### config.mk
export PLATFORM = asap7
export DESIGN_NAME = alu_seq_flat
export DESIGN_NICKNAME = d
export VERILOG_FILES = /design/src/rtl/alu_seq_pkg.sv /design/src/rtl/alu_seq_if.sv /design/src/rtl/alu_seq_mul.sv /design/src/rtl/alu_seq.sv /design/src/flat_wrapper.sv
export SDC_FILE = /design/constraint.sdc
export NUM_CORES = 1
export LEC_CHECK = 0
export ABC_AREA = 0
export BUFFER_PORTS_ARGS = -buffer_cell BUFx2_ASAP7_75t_R
export CORE_MARGIN = 2.5
export CORE_UTILIZATION = 50
export CORNER = BC
export DETAILED_ROUTE_END_ITERATION = 8
export MAX_ROUTING_LAYER = M5
export PLACE_DENSITY = 0.71
export SLEW_MARGIN = 20
export SYNTH_ARGS = -nofsm -noshare
export SYNTH_HDL_FRONTEND = slang
export SYNTH_SLANG_ARGS = --single-unit
### constraint.sdc
# times in ps, capacitances in fF
create_clock -name clk -period 300 [get_ports clk]
set_input_delay 45 -clock clk [delete_from_list [all_inputs] [get_ports clk]]
set_output_delay 45 -clock clk [all_outputs]
set_load 3 [all_outputs]
### src/rtl/alu_seq_pkg.sv
// rtl/alu_seq_pkg.sv - opcode and FSM state enums plus flag-bit indices for alu_seq.
package alu_seq_pkg;

    typedef enum logic [2:0] {
        OP_ADD = 3'b000,
        OP_SUB = 3'b001,
        OP_AND = 3'b010,
        OP_OR  = 3'b011,
        OP_XOR = 3'b100,
        OP_SHL = 3'b101,
        OP_SHR = 3'b110,
        OP_MUL = 3'b111
    } op_e;

    typedef enum logic [1:0] {
        IDLE = 2'b00,
        EXEC = 2'b01,
        MUL  = 2'b10,
        DONE = 2'b11
    } state_e;

    localparam int FLAG_C = 0;
    localparam int FLAG_Z = 1;
    localparam int FLAG_N = 2;
    localparam int FLAG_V = 3;
    localparam int FLAG_W = 4;

endpackage

### src/rtl/alu_seq_if.sv
// rtl/alu_seq_if.sv - operation request / result bundle between a requester and alu_seq.
interface alu_seq_if #(
    parameter int WIDTH = 8
);
    logic             Start;
    logic [2:0]       Op;
    logic [WIDTH-1:0] A;
    logic [WIDTH-1:0] B;
    logic             Busy;
    logic             Done;
    logic [WIDTH-1:0] ALU_Out;
    logic [WIDTH-1:0] ALU_OutHi;
    logic             CarryOut;
    logic             Zero;
    logic             Negative;
    logic             Overflow;
    logic             OpErr;

    modport master (
        output Start, Op, A, B,
        input  Busy, Done, ALU_Out, ALU_OutHi, CarryOut, Zero, Negative, Overflow, OpErr
    );

    modport slave (
        input  Start, Op, A, B,
        output Busy, Done, ALU_Out, ALU_OutHi, CarryOut, Zero, Negative, Overflow, OpErr
    );

endinterface

### src/rtl/alu_seq_mul.sv
// rtl/alu_seq_mul.sv - unsigned shift-add multiplier, one iteration per step pulse.
// Only instantiated when ALU_SEQ_MUL_EN is defined.
module alu_seq_mul #(
    parameter int WIDTH = 8
) (
    input  logic               clk,
    input  logic               reset,
    input  logic               load_i,
    input  logic               step_i,
    input  logic [WIDTH-1:0]   a_i,
    input  logic [WIDTH-1:0]   b_i,
    output logic [2*WIDTH-1:0] product_o
);

    logic [WIDTH-1:0]   mcand_q, mcand_d;
    logic [2*WIDTH-1:0] prod_q, prod_d;
    logic [WIDTH:0]     partial;

    // Multiplier sits in the low half and is consumed LSB-first as the product shifts in.
    always_comb begin
        mcand_d = mcand_q;
        prod_d  = prod_q;
        partial = {1'b0, prod_q[2*WIDTH-1:WIDTH]} + (prod_q[0] ? {1'b0, mcand_q} : '0);
        if (load_i) begin
            mcand_d = a_i;
            prod_d  = {{WIDTH{1'b0}}, b_i};
        end else if (step_i) begin
            prod_d  = {partial, prod_q[WIDTH-1:1]};
        end
    end

    always_ff @(posedge clk) begin
        if (reset) begin
            mcand_q <= '0;
            prod_q  <= '0;
        end else begin
            mcand_q <= mcand_d;
            prod_q  <= prod_d;
        end
    end

    assign product_o = prod_q;

endmodule

### src/rtl/alu_seq.sv
// rtl/alu_seq.sv - sequential ALU: start/busy/done handshake, registered result and flags.
// Define ALU_SEQ_MUL_EN to compile in the multi-cycle shift-add MUL path.
module alu_seq
    import alu_seq_pkg::*;
#(
    parameter int WIDTH = 8
) (
    input  logic      clk,
    input  logic      reset,
    alu_seq_if.slave  bus
);

    state_e            state_q;
    op_e               op_q;
    op_e               start_op;
    logic [WIDTH-1:0]  a_q, b_q;
    logic [WIDTH-1:0]  out_q, hi_q;
    logic [FLAG_W-1:0] flags_q;
    logic              operr_q, busy_q, done_q;

    logic [WIDTH:0]    sum_ext;
    logic [WIDTH-1:0]  ex_out;
    logic [FLAG_W-1:0] ex_flags;
    logic              ex_err;

    assign start_op = op_e'(bus.Op);

    always_comb begin
        sum_ext  = '0;
        ex_out   = '0;
        ex_flags = '0;
        ex_err   = 1'b0;
        case (op_q)
            OP_ADD: begin
                sum_ext          = {1'b0, a_q} + {1'b0, b_q};
                ex_out           = sum_ext[WIDTH-1:0];
                ex_flags[FLAG_C] = sum_ext[WIDTH];
                ex_flags[FLAG_V] = (a_q[WIDTH-1] == b_q[WIDTH-1]) && (ex_out[WIDTH-1] != a_q[WIDTH-1]);
            end
            OP_SUB: begin
                sum_ext          = {1'b0, a_q} + {1'b0, ~b_q} + {{WIDTH{1'b0}}, 1'b1};
                ex_out           = sum_ext[WIDTH-1:0];
                ex_flags[FLAG_C] = sum_ext[WIDTH];
                ex_flags[FLAG_V] = (a_q[WIDTH-1] != b_q[WIDTH-1]) && (ex_out[WIDTH-1] != a_q[WIDTH-1]);
            end
            OP_AND: ex_out = a_q & b_q;
            OP_OR:  ex_out = a_q | b_q;
            OP_XOR: ex_out = a_q ^ b_q;
            OP_SHL: begin
                ex_out           = {a_q[WIDTH-2:0], 1'b0};
                ex_flags[FLAG_C] = a_q[WIDTH-1];
            end
            OP_SHR: begin
                ex_out           = {1'b0, a_q[WIDTH-1:1]};
                ex_flags[FLAG_C] = a_q[0];
            end
            // MUL only reaches EXEC when the multiplier is not built in.
            default: ex_err = 1'b1;
        endcase
        ex_flags[FLAG_Z] = !ex_err && (ex_out == '0);
        ex_flags[FLAG_N] = ex_out[WIDTH-1];
    end

`ifdef ALU_SEQ_MUL_EN
    localparam int CW = $clog2(WIDTH + 1);
    localparam logic [CW-1:0] CNT_LAST = CW'(WIDTH);

    logic [CW-1:0]      cnt_q;
    logic               mul_load, mul_step;
    logic [2*WIDTH-1:0] product;
    logic [FLAG_W-1:0]  mul_flags;

    assign mul_load = ((state_q == IDLE) || (state_q == DONE)) && bus.Start && (start_op == OP_MUL);
    // WIDTH step cycles, then one more cycle in MUL to register the finished product.
    assign mul_step = (state_q == MUL) && (cnt_q != CNT_LAST);

    alu_seq_mul #(.WIDTH(WIDTH)) u_mul (
        .clk       (clk),
        .reset     (reset),
        .load_i    (mul_load),
        .step_i    (mul_step),
        .a_i       (bus.A),
        .b_i       (bus.B),
        .product_o (product)
    );

    always_comb begin
        mul_flags         = '0;
        mul_flags[FLAG_C] = |product[2*WIDTH-1:WIDTH];
        mul_flags[FLAG_Z] = (product == '0);
        mul_flags[FLAG_N] = product[WIDTH-1];
    end
`endif

    always_ff @(posedge clk) begin
        if (reset) begin
            state_q <= IDLE;
            op_q    <= OP_ADD;
            a_q     <= '0;
            b_q     <= '0;
            out_q   <= '0;
            hi_q    <= '0;
            flags_q <= '0;
            operr_q <= 1'b0;
            busy_q  <= 1'b0;
            done_q  <= 1'b0;
`ifdef ALU_SEQ_MUL_EN
            cnt_q   <= '0;
`endif
        end else begin
            done_q <= 1'b0;
            case (state_q)
                IDLE, DONE: begin
                    if (bus.Start) begin
                        a_q    <= bus.A;
                        b_q    <= bus.B;
                        op_q   <= start_op;
                        busy_q <= 1'b1;
`ifdef ALU_SEQ_MUL_EN
                        if (start_op == OP_MUL) begin
                            state_q <= MUL;
                            cnt_q   <= '0;
                        end else begin
                            state_q <= EXEC;
                        end
`else
                        state_q <= EXEC;
`endif
                    end else begin
                        state_q <= IDLE;
                    end
                end
                EXEC: begin
                    state_q <= DONE;
                    busy_q  <= 1'b0;
                    done_q  <= 1'b1;
                    out_q   <= ex_out;
                    hi_q    <= '0;
                    flags_q <= ex_flags;
                    operr_q <= ex_err;
                end
`ifdef ALU_SEQ_MUL_EN
                MUL: begin
                    if (cnt_q == CNT_LAST) begin
                        state_q <= DONE;
                        busy_q  <= 1'b0;
                        done_q  <= 1'b1;
                        out_q   <= product[WIDTH-1:0];
                        hi_q    <= product[2*WIDTH-1:WIDTH];
                        flags_q <= mul_flags;
                        operr_q <= 1'b0;
                    end else begin
                        cnt_q <= cnt_q + CW'(1);
                    end
                end
`endif
                default: begin
                    state_q <= IDLE;
                    busy_q  <= 1'b0;
                end
            endcase
        end
    end

    assign bus.Busy      = busy_q;
    assign bus.Done      = done_q;
    assign bus.ALU_Out   = out_q;
    assign bus.ALU_OutHi = hi_q;
    assign bus.CarryOut  = flags_q[FLAG_C];
    assign bus.Zero      = flags_q[FLAG_Z];
    assign bus.Negative  = flags_q[FLAG_N];
    assign bus.Overflow  = flags_q[FLAG_V];
    assign bus.OpErr     = operr_q;

endmodule

### src/flat_wrapper.sv
// flat-port wrapper written by rule: the top's interface ports become plain ports
module alu_seq_flat import alu_seq_pkg::*;
#(
    parameter int WIDTH = 8
)
  (clk, reset, bus_Start, bus_Op, bus_A, bus_B, bus_Busy, bus_Done, bus_ALU_Out, bus_ALU_OutHi, bus_CarryOut, bus_Zero, bus_Negative, bus_Overflow, bus_OpErr);
  alu_seq_if #(.WIDTH(WIDTH)) bus_i ();
  input  logic clk;
  input  logic reset;
  input wire logic [$bits(bus_i.Start)-1:0] bus_Start;
  input wire logic [$bits(bus_i.Op)-1:0] bus_Op;
  input wire logic [$bits(bus_i.A)-1:0] bus_A;
  input wire logic [$bits(bus_i.B)-1:0] bus_B;
  output wire logic [$bits(bus_i.Busy)-1:0] bus_Busy;
  output wire logic [$bits(bus_i.Done)-1:0] bus_Done;
  output wire logic [$bits(bus_i.ALU_Out)-1:0] bus_ALU_Out;
  output wire logic [$bits(bus_i.ALU_OutHi)-1:0] bus_ALU_OutHi;
  output wire logic [$bits(bus_i.CarryOut)-1:0] bus_CarryOut;
  output wire logic [$bits(bus_i.Zero)-1:0] bus_Zero;
  output wire logic [$bits(bus_i.Negative)-1:0] bus_Negative;
  output wire logic [$bits(bus_i.Overflow)-1:0] bus_Overflow;
  output wire logic [$bits(bus_i.OpErr)-1:0] bus_OpErr;
  assign bus_i.Start = bus_Start;
  assign bus_i.Op = bus_Op;
  assign bus_i.A = bus_A;
  assign bus_i.B = bus_B;
  assign bus_Busy = bus_i.Busy;
  assign bus_Done = bus_i.Done;
  assign bus_ALU_Out = bus_i.ALU_Out;
  assign bus_ALU_OutHi = bus_i.ALU_OutHi;
  assign bus_CarryOut = bus_i.CarryOut;
  assign bus_Zero = bus_i.Zero;
  assign bus_Negative = bus_i.Negative;
  assign bus_Overflow = bus_i.Overflow;
  assign bus_OpErr = bus_i.OpErr;
  alu_seq #(.WIDTH(WIDTH)) u_core (.clk(clk), .reset(reset), .bus(bus_i));
endmodule
==> metrics list, run 1 <==
- In the final layout, the multi-input gates occupy roughly 25 sq um.
* Worst path most repeated cell: OA211x2
- Clock-pin slew of the registers on the worst-case setup and hold paths: 27 ps
- Post-route ant nets: 0
* Number of cells traversed by the worst hold path: 3
- Vias in the first global route: approximately 2800
* Final setup violation count: 0
- Placer's final routability congestion estimate: ~0.62
- Shortest period the worst path allows: between 200 and 300 ps
- 0 antenna diodes ended up in the layout.
* Utilization after layout: a little under three fifths
* Number of setup buffers added after CTS: 0
* Sum of negative setup slack: 0 ps
- Buffers and inverters on the worst path: 0
- In this run, the combinational gates consume between 40% and 50% of the power.
- Share of the synthesized area in the top cell type: around 26%
* Core area: around 77 sq um
- Dividing total power by cell area gives a power density of 14130 mW/mm^2.
* Number of rows in the core area: 32
- The number of hold violations in the final report was 0.
- In this run the worst path has a maximum fanout of 4.
* Area of the die: 193.1 sq um
* Mean number of vias per cell: 7.286
* Ports: 45
- Routed length on M3: 411 microns
* Global routing usage summed across all routing layers: 7.043%
- CTS Root Cell: BUFx2
- Summed over all layers, the global routing overflow is 0.
* Global-route wire length before repair: 1399 microns
- Traced cell by cell, the critical path runs through NOR2x1, FAx1, MAJx2, OR2x2, OA211x2, OR3x1, AO21x1, OA211x2, AND5x1, AO22x2.
- Area of the mapped netlist: between 30 and 40 sq um
* M4 wire length: between 100 and 150 microns
* Number of clock buffers inserted by TritonCTS: 5
- Worst R2R Path Depth: 10
* Final clock skew: between 3 and 4 ps
* Setup repair after global routing missed its margin: no
- The clock network is responsible for roughly a fifth of the overall power.
- CTS H-tree lvls: 2
- For the pin with the worst max-slew slack, the measured transition is between 100 and 150 ps.
- Entering global routing, the biggest net connects 33 pins.
* Share of cells above drive strength 1: approximately 46%
- The largest single stage delay on the critical path is 50 ps.
* First-iteration detailed-routing DRC count: 89
- Number of search-and-repair iterations in the first detailed-routing pass: 4
- For this run, the register share of the synthesized area comes to between 20 and 30%.
- By area the synthesized netlist is led by DFFHQNx1 26%, OA211x2 9.7%, AO21x1 7.1%, NAND2x1 6.2%, BUFx2 4.6%.
- Startpoint types: flop
- In this run the horizontal extent of the chip is roughly 14 microns.
- Source of the worst register-to-register timing path: u_core.b_q[0]
- In this run, distinct cell masters in the synthesized netlist total 45.
* Maximum buffer depth of the clock tree: 2
- Counting every sink on the clock net gives 35.
- The initial utilization of the core area, before any placement, comes to 51.71%.
* Worst hold-check path type: in2reg
- After synthesis, the mean cell area works out to between 0.1 and 0.15 sq um.
- Synthesis-stage register bit count: 35
- For the worst setup path, the data required time is 341 ps.
- The most used flip-flop cell after synthesis is DFFHQNx1.
* Post-detail-place hpwl: slightly below 700 microns
- Max-cap violations in this run came to 0.
- At the later pin of the worst-skew pair, clock insertion delay measures around 40 ps.
* Storage element area: roughly 10 sq um
- The final critical path takes up 89.88% of the cycle.
* Maximum achievable frequency: ~3700 MHz
- Hold timing on the final database bottoms out at a slack of approximately 21 ps.
* Number of fillers in the final layout: around 460
- TritonCTS clock tree: done
* Post-cts resize count: 0
- Counting flops with an async set or reset pin after synthesis yields a share of 0%.
- The analysis attributes to net switching a power of between 200 and 250 uW.
- IR analysis of the VDD net gives a maximum drop of roughly 2.8 mV.
* Overall via count from detail_route: 3053
* Cells after Synth: around 330
* Arrival time of the worst setup path: slightly above 300 ps
* Slew Limit Headroom: roughly 65%
- For hold timing, the worst endpoint is u_core.flags_q[2].
* Yosys warning count: 1
- After detailed routing, the average wire length per cell comes to 2.079 microns.
- The startpoint identified for the worst hold timing path is reset.
- From synthesis to final layout, the design area changed by 9.359%.
- In this run the tool buffered the top-level ports with 36 buffer cells.
- Worst reg2reg setup slack: ~30 ps
- Of all cell types, the one taking the most synthesized area is DFFHQNx1.
- Sum of routed wire segments on M2: roughly 330 microns
- In the final design database the tool counted about 380 nets.
* Critical path class: reg2reg
- For this design, the slowest cell found on the critical path is DFFHQNx1.
- The die is 13.90 microns tall.
- The design draws approximately 610 uW.
- In this run switching power makes up around 36% of total power.
* Kind of cell adding the most delay to the critical path: compound AO/OA/AOI/OAI gates
- In this run the critical register-to-register path is captured at u_core.flags_q[1].
- Overall routed net length: 871 microns
- The run finished with clean final reports.
- The worst setup path is captured at a flop.
- Internal power comes to roughly 390 uW.
* DRC violations left: 0
- Share of total power in sequential cells: between 30% and 40%
* CTS Hold Buffers Added: 0
* Max-slew violation count: 0
- The analysis attributes to cell leakage a power of 27.86 nW.
-- cell type report --
cell class                      instances  share of cell area (%)
Multi-Input combinational cell        221                   57.24
Inverter                               36                   3.942
Tie cell                                8                  0.8086
Clock inverter                          1                  0.1685
Sequential cell                        35                   23.58
Timing Repair Buffer                   47                   8.288
Clock buffer                            7                   1.651
Tap cell                               64                   4.313
-- tightest hold or removal path, cell delays in order --
cell and delay (ps):
BUFx2 12, AO21x1 11, AOI21x1 5
-- stage by stage --
stage | cell area (sq um) | setup WS, ps | std cells
6_report | 43.27 | 30.37 | 419
5_1_grt | 43.27 | 23.55 | 419
4_1_cts | 43.27 | 30.96 | 419
3_5_place_dp | 42.49 | 28.86 | 411
3_3_place_gp | 42.49 | 31.75 | 411
2_1_floorplan | 39.88 | 21.48 | 335
-- logic make-up after synthesis --
kind of cell | Yosys count | synth area share, %
xor+xnor | 14 | 5.674
fa+ha+maj | 12 | 4.348
simple gates | 84 | 19.86
other cells | 1 | 0.1105
flops | 35 | 25.79
compound gates | 111 | 32.72
buf+inv | 71 | 11.50
-- Yosys cell counts (2+ instances only) --
cell      instances
DFFHQNx1         35
OA211x2          33
AO21x1           32
INVx1            32
NAND2x1          28
BUFx2            25
OA21x2           14
OR3x1            14
XNOR2x2          11
AND2x2           10
MAJx2            10
AND3x1            9
BUFx3             7
OR2x2             6
OAI22x1           5
AND4x1            4
AO221x1           4
AO222x2           4
NOR2x1            4
AOI21x1           3
OA22x2            3
OA33x2            3
XOR2x2            3
AND3x2            2
AND5x1            2
AOI211x1          2
BUFx6f            2
FAx1              2
INVx2             2
OAI21x1           2
-- state kept, by name, summed over array words and instances (netlist names) --
register	cells
u_core.b_q	8
u_core.bus.OpErr	1
u_core.bus.ALU_Out	7
u_core.state_q	2
u_core.bus.Busy	1
u_core.bus.Done	1
u_core.op_q	3
u_core.a_q	8
u_core.flags_q	4
-- worst max path at each step --
stage / from / end / slack [ps] / depth (start not counted)
floorplan: u_core.a_q[1] / u_core.flags_q[1] / 21 / 11
global placement: u_core.b_q[0] / u_core.flags_q[1] / 32 / 10
detailed placement: u_core.b_q[0] / u_core.flags_q[1] / 29 / 10
CTS: u_core.b_q[0] / u_core.flags_q[1] / 31 / 10
global route: u_core.b_q[0] / u_core.bus.ALU_Out[6] / 24 / 10
finish: u_core.b_q[0] / u_core.flags_q[1] / 30 / 10
-- power groups by stage --
stage / Clock [mW] / Sequential, mW / Combinational [mW]
6_report: 0.120 / 0.223 / 0.268
4_1_cts: 0.121 / 0.223 / 0.268
2_1_floorplan: 0 / 0.215 / 0.254
5_1_grt: 0.126 / 0.225 / 0.280
3_3_place_gp: 0 / 0.230 / 0.266
3_5_place_dp: 0 / 0.230 / 0.268
-- layout by cell type (no fill, tap or decap), types with 4 or more instances in the layout --
master    instances
BUFx3            11
DFFHQNx1         35
AO21x1           32
BUFx2            41
AND3x1            9
OA21x2           14
OA211x2          33
MAJx2            10
AO222x2           4
OR3x1            14
INVx1            32
NOR2x1            4
OR2x2             6
TIELOx1           8
OAI22x1           5
AND4x1            4
NAND2x1          28
AND2x2           10
AO221x1           4
XNOR2x2          11
-- layer usage --
metal / part of all wire, % / vias to the layer above / global-route usage (%)
M5: 3.4 / 0 / 1.450
M7: 0 / - / -
M2: 37 / 1636 / 11.73
M4: 12 / 28 / 2.420
M1: - / 1199 / -
M3: 47 / 190 / 10.66
M6: 0 / 0 / -
(Power assumes the default switching activity.)
==> inputs of run 2 (changes only) <==
CORE_UTILIZATION = 25   (was 50)
PLACE_DENSITY = 0.41   (was 0.71)
==> run 2 against run 1 <==
Against the previous run:
- register-to-register slack hardly changed
- die area is 60% higher
- hold slack worse by 2.5 ps
- clock power is 3% higher
- first-iteration DRC count is 28% higher
- setup slack worse by 0.74 ps
- core utilization is 27 points lower
- critical path depth is 1 lower
- largest cell class unchanged
- non-clock buffer count is 2 higher
- power is 1.5% higher
- combinational power is 3% higher
- clock skew is 0.60 ps lower
==> metrics list, run 2 (synthesis gave the netlist of run 1 again) <==
* Critical path class: reg2reg
* Sum of negative setup slack: 0 ps
* Shortest period the worst path allows: between 200 and 300 ps
- Source of the worst register-to-register timing path: u_core.b_q[0]
- Core area: 152.2 sq um
- The top cell types in the final layout, fill and taps aside, are 36 x BUFx2, 35 x DFFHQNx1, 33 x OA211x2.
- Clock tree synthesis inserted a total of 5 buffers.
- After detailed routing, the wire length on M2 is around 440 microns.
* Worst setup slack after layout: ~30 ps
- Once the floorplan was initialized, standard cells occupied between 20% and 30% of the core.
- Data arrives at the worst endpoint at just over 300 ps.
- The path class of the tightest hold or removal check is in2reg.
- In the global route stage, overall resource usage came out at around 5.4%.
- Vertical die dimension: ~18 microns
- Post-Place Worst Slack: between 20 and 30 ps
- No sink is reached through more buffers than the 2 on the longest clock path.
- Slew Limit Headroom: roughly 64%
- STA classifies the critical path startpoint as a flop.
- Of the available clock period, the critical path in the final layout requires 90.13%.
- Hold timing on the final database bottoms out at a slack of ~19 ps.
- In this run the number of H-tree levels came out at 2.
- Derived from the worst setup path, the maximum achievable clock frequency is 3699 MHz.
- Post-route ant nets: 0
- Using the TritonRoute via totals, the vias-per-cell ratio works out to ~7.
* Horizontal die dimension: approximately 18 microns
- Clock Latency Late Sink: roughly 43 ps
- Clock-pin slew was measured on the worst setup and hold paths at ~19 ps.
* Final-report hold violation count: 0
- Share of cells above drive strength 1: 46.78%
- In this run, the number of DRC markers left after iteration 0 of detailed routing was 114.
- Most common cell after layout, fill and taps aside: BUFx2
- In the routed design, unresolved DRC markers number 0.
* Leak Pwr: ~28 nW
* Post-detail-place hpwl: 832 microns
* Crit path from: u_core.b_q[0]
- Setup repair after global routing missed its margin: no
- Counting cells, the worst reg-to-reg path comes to 9.
* Crit-path max cell delay: approximately 48 ps
- The floorplan step defined a die boundary enclosing around 310 sq um.
* Capture point of the worst path: u_core.flags_q[1]
- Final setup violation count: 0
- The via count of the first global-routing pass was roughly 2800.
* Maxcap violations: 0
- Entering global routing, the biggest net connects 33 pins.
* Number of nets in the finished design: between 300 and 400
* Max-slew violation count: 0
* Worst reg2reg setup slack: roughly 30 ps
* Req. time, crit path: around 340 ps
- Number of fillers in the final layout: 743
* Worst Setup End Kind: flop
* Routed length on M3: 502 microns
* Topmost layer with routed signal wires: M5
* Post-cts resize count: 0
- Ports: 45
- Worst voltage drop across the vdd grid: 2.984 mV
- In this run the critical register-to-register path is captured at u_core.flags_q[1].
- M4 wire length: ~76 microns
* Standard cell with the maximum stage delay on the critical path: DFFHQNx1
- Critical-path maximum fanout: 4
* Number of setup buffers added after CTS: 0
- CTS Hold Buffers Added: 0
* Average wire per cell in the routed design: 2.369 microns
- Worst path most repeated cell: AND5x1
- Final clock skew: 2.744 ps
- Slew at the pin closest to its max-slew limit: about 110 ps
- Total power divided by cell area: ~14000 mW/mm^2
* CTS Root Cell: BUFx4
- Placer's final routability congestion estimate: just over 0.6
- Number of search-and-repair iterations in the first detailed-routing pass: 4
- The detailed router placed between 3000 and 4000 vias in this run.
- Synthesis-to-finish area growth: 11.79%
* Number of buffers added on ports: 36
* CP Cell Sequence: INVx1, AND2x2, FAx1, AO222x2, OAI21x1, AND5x2, AND5x1, AND5x1, AO22x2
* Clk sink count: 35
* Antenna diodes: 0
- Global-route wire length before repair: 1611 microns
* TritonCTS clock tree: done
- For this run the aggregate overflow at the end of global routing stands at 0.
* Status: complete, no violations
* Overall routed net length: about 1100 microns
- After floorplanning, the core was divided into 45 placement rows.
-- run 2: cell count changes in the layout (fill, tap and decap cells not counted), sizes merged --
| cell | change |
|---|---|
| INV | +1 |
| BUF | +1 |
-- run 2: per-stage QoR --
| stage | area [sq um] | total power [mW] | std cells | utilization, % |
|---|---|---|---|---|
| 2_1_floorplan | 39.88 | 0.4693 | 335 | - |
| 6_report | 44.24 | 0.6203 | 447 | 29.06 |
| 4_1_cts | 44.24 | 0.6249 | 447 | 29.06 |
| 3_3_place_gp | 43.42 | 0.5052 | 439 | 28.52 |
| 5_1_grt | 44.24 | 0.6441 | 447 | 29.06 |
| 3_5_place_dp | 43.42 | 0.5043 | 439 | 28.52 |
-- run 2: final cells by class --
cell class | instances | area (sq um) | share of cell area, %
repair buffers | 49 | 3.762 | 8.504
well taps | 90 | 2.624 | 5.933
tie cells | 8 | 0.3499 | 0.7910
clock buffers | 6 | 0.6269 | 1.417
inverters | 36 | 1.706 | 3.856
clock inverters | 2 | 0.1895 | 0.4285
flip-flops and latches | 35 | 10.21 | 23.07
multi-input cells | 221 | 24.77 | 56.00
-- run 2: worst min path at each step --
stage / startpoint / to / slack [ps] / cells after the start
floorplan: u_core.flags_q[2] / u_core.flags_q[2] / 44 / 2
global placement: u_core.flags_q[2] / u_core.flags_q[2] / 47 / 2
detailed placement: u_core.flags_q[2] / u_core.flags_q[2] / 47 / 2
CTS: reset / u_core.flags_q[2] / 18 / 3
finish: reset / u_core.flags_q[2] / 19 / 3
global route: bus_B[6] / u_core.b_q[6] / 17 / 2
-- run 2: report_power, final --
group | internal (mW) | switching [mW]
combinational | 0.139 | 0.136
sequential | 0.199 | 0.0220
clock | 0.0530 | 0.0711
total | 0.391 | 0.230
-- run 2: critical path: cells and delay by family (launching register included) --
kind | cells | cell delay, ps
and+or+nand+nor | 4 | 114
AOI/OAI and AO/OA | 3 | 61
DFF | 1 | 48
buffers and inverters | 1 | 19
adders and majority gates | 1 | 21
-- run 2: per-layer routing --
layer / up-vias / track usage, %
M2: 1686 / 8.977
M5: 0 / 1.279
M4: 32 / 1.628
M6: 0 / -
M7: - / -
M3: 123 / 8.286
M1: 1203 / -
==> inputs of run 3 (changes only) <==
CORE_ASPECT_RATIO = 2   (was not set)
clock period = 250 ps   (was 300 ps; I/O delays follow)
==> run 3 against run 2 <==
Against the previous run:
- global-route usage rose by 0.14 points
- sequential power rose by 17%
- the flow now finishes with violations (negative setup slack)
- die area rose by 2.5%
- via count rose by 2.1%
- clock power rose by 33%
- clock-buffer cell count did not move
- cell area rose by 12%
- critical path type unchanged
- first-iteration DRC count fell by 21%
==> metrics list, run 3 (synthesis gave the netlist of run 1 again) <==
- Status: finished with violations
- Failing checks: negative setup slack
* Hold Worst Slack: approximately 11 ps
- For this design, the sink count on the clock tree is 35.
- The worst setup path is launched from a flop.
* Sum of negative setup slack: -0.3776 ps
* Horizontal die dimension: 13.90 microns
- Entering global routing, the biggest net connects 33 pins.
* Number of fillers in the final layout: 813
- Kind of cell adding the most delay to the critical path: simple AND/OR/NAND/NOR gates
- The floorplan has 65 rows.
- M3 is the most crowded layer.
* Vertical die dimension: about 23 microns
- Maximum buffer depth of the clock tree: 2
- Switching power: 285.1 uW
- CP Cell Sequence: NOR2x1, FAx1, BUFx3, AO222x2, OAI21x1, AND5x2, AND5x1, AND5x1, AO22x2
- Post-cts resize count: 0
* Arrival time of the worst setup path: between 200 and 300 ps
- For this block, wires on M2 add up to around 350 microns.
* Worst path most repeated cell: AND5x1
- In the global route stage, M4 resource usage came out at under 10%.
- Final setup violation count: 1
- In this run, the number of DRC markers left after iteration 0 of detailed routing was 90.
- Global routing usage summed across all routing layers: ~5.6%
- Final clock skew: between 2 and 2.5 ps
* Critical path class: reg2reg
- Detailed routing placed a total of between 70 and 80 microns of wire on M4.
- Summing over every cut layer, the via total after detailed routing is just over 3000.
- Pin placement for this block handled 45 I/O pins.
- Relative to the synthesized area, the layout overhead comes to 24.65%.
* Maxcap violations: 0
* M2 track utilization from global routing: under 10%
- R2r endpoint: u_core.flags_q[1]
- Buffers and inverters on the worst path: 1
- Area of the die: around 320 sq um
- The post-route netlist has a little over half of its cells at a drive strength greater than 1.
- Internal power comes to between 500 and 600 uW.
- Vias in the first global route: between 3000 and 4000
- The number of cells on the worst reg-to-reg path is 9.
- Worst setup slack after layout: -0.3776 ps
* CTS Root Cell: BUFx4
* M3 usage in global routing: between 10% and 20%
- Number of nets in the finished design: between 400 and 500
- Worst voltage drop across the vdd grid: 3.873 mV
- Final-report hold violation count: 0
- Average wire per cell in the routed design: roughly 2.1 microns
- Routed length on M3: 655 microns
* Worst hold path endpoint: u_core.flags_q[2]
* Standard cell with the maximum stage delay on the critical path: DFFHQNx1
- Per report_power, the sequential group accounts for 31.9% of the total.
- The clock reaches the later pin of the worst-skew pair after between 40 and 50 ps.
* Slew at the pin closest to its max-slew limit: 71.03 ps
- The worst hold path was traced through 3 stages.
- Post-detail-place hpwl: roughly 950 microns
* Number of search-and-repair iterations in the first detailed-routing pass: 4
- Of all nets on the critical path, the largest fanout is 3.
- Worst Setup End Kind: flop
- Relative contribution of the clock network to total power: 20.4%
- Core area: roughly 160 sq um
* Number of buffers added on ports: 36
* Shortest period the worst path allows: around 250 ps
- Post-route ant nets: 0
- Overall routed net length: 1117 microns
- Setup repair after global routing could not meet its margin everywhere.
- Global-route wire length before repair: between 1500 and 2000 microns
* CTS Hold Buffers Added: 0
- In this run switching power makes up approximately a third of total power.
- Based on the critical path, the design can be clocked at up to approximately 4000 MHz.
* Most common cell after layout, fill and taps aside: BUFx3
- DRC violations left: 0
- CTS H-tree lvls: 2
* Logic gate share of total power: a little under half
- At the end of routability-driven placement, the weighted congestion stood at about 0.59.
* Startpoint of the most critical hold path: reset
- Number of clock buffers inserted by TritonCTS: 5
* Clock-pin slew of the registers on the worst-case setup and hold paths: ~19 ps
- Top library cells by usage in the layout, fill and taps aside: 51 x BUFx3, 36 x BUFx2, 34 x DFFHQNx1
* Mean number of vias per cell: roughly 5.9
- Global route total overflow: 0
- Source of the worst register-to-register timing path: u_core.a_q[0]
- Crit path from: u_core.a_q[0]
- Total power divided by cell area: 16380 mW/mm^2
- The count of final max-slew check failures was 0.
- Summed over all cells, the static leakage comes to approximately 33 nW.
- TritonCTS clock tree: done
* Slew Limit Headroom: around 80%
- Initial core utilization: about 25%
- The number of antenna diodes in the final layout is 0.
- Worst reg2reg setup slack: -0.4 ps
* Final cycle utilization of the critical path: 100.2%
- STA puts the critical path data required time at between 200 and 300 ps.
- Crit-path max cell delay: about 44 ps
- Worst hold-check path type: in2reg
run 3: worst reg2reg max path, delay by kind of cell (launching register included):
family                   cells  stage delay, ps
AO/OA/AOI/OAI                3              55
buffers and inverters        1              21
AND/OR/NAND/NOR              4             101
adder cells (fa/ha/maj)      1              22
flip-flops                   1              44
run 3: layer usage:
layer  vias to the layer above  part of all wire [%]
M1                        1285                     -
M2                        1699                    31
M3                         104                    59
M4                          20                   7.1
M5                           0                   2.8
M6                           0                     0
M7                           -                     0
run 3: timing repair:
| action | 4_1_cts | 5_1_grt |
|---|---|---|
| pin swaps | 6 | 7 |
| setup endpoints to repair | 2 | 4 |
| setup buffers | 2 | 2 |
run 3: per-stage QoR:
step	area, sq um	util, %	total power [mW]	instances	worst slack, ps
2_1_floorplan	40.08	-	0.5660	335	-18.36
3_3_place_gp	48.14	30.98	0.6513	517	-9.706
3_5_place_dp	48.14	30.98	0.6516	517	-12.49
4_1_cts	49.24	31.68	0.8160	527	-1.378
5_1_grt	49.32	31.74	0.8384	528	-6.840
6_report	49.32	31.74	0.8081	528	-0.3776
run 3: how the worst max path moves through the flow:
stage                                        to  cells after the start
after global placement        u_core.flags_q[1]                      9
after CTS                     u_core.flags_q[1]                     10
after detailed placement      u_core.flags_q[1]                      9
after floorplan           u_core.bus.ALU_Out[6]                     10
after global routing          u_core.flags_q[1]                     10
final                         u_core.flags_q[1]                      9
run 3: cell type report:
type / instances / area (sq um) / share of cell area (%)
Clock buffer: 6 / 0.7436 / 1.508
Clock inverter: 2 / 0.1750 / 0.3547
Inverter: 36 / 1.750 / 3.547
Multi-Input combinational cell: 221 / 24.77 / 50.22
Sequential cell: 35 / 10.22 / 20.72
Tap cell: 130 / 3.791 / 7.685
Tie cell: 8 / 0.3499 / 0.7094
Timing Repair Buffer: 90 / 7.523 / 15.25
run 3: power by group through the flow:
stage | clock network [mW] | registers, mW | logic, mW
final | 0.165 | 0.258 | 0.385
after global routing | 0.176 | 0.259 | 0.403
after CTS | 0.170 | 0.258 | 0.388
after detailed placement | 0 | 0.266 | 0.385
after global placement | 0 | 0.266 | 0.385
after floorplan | 0 | 0.259 | 0.307
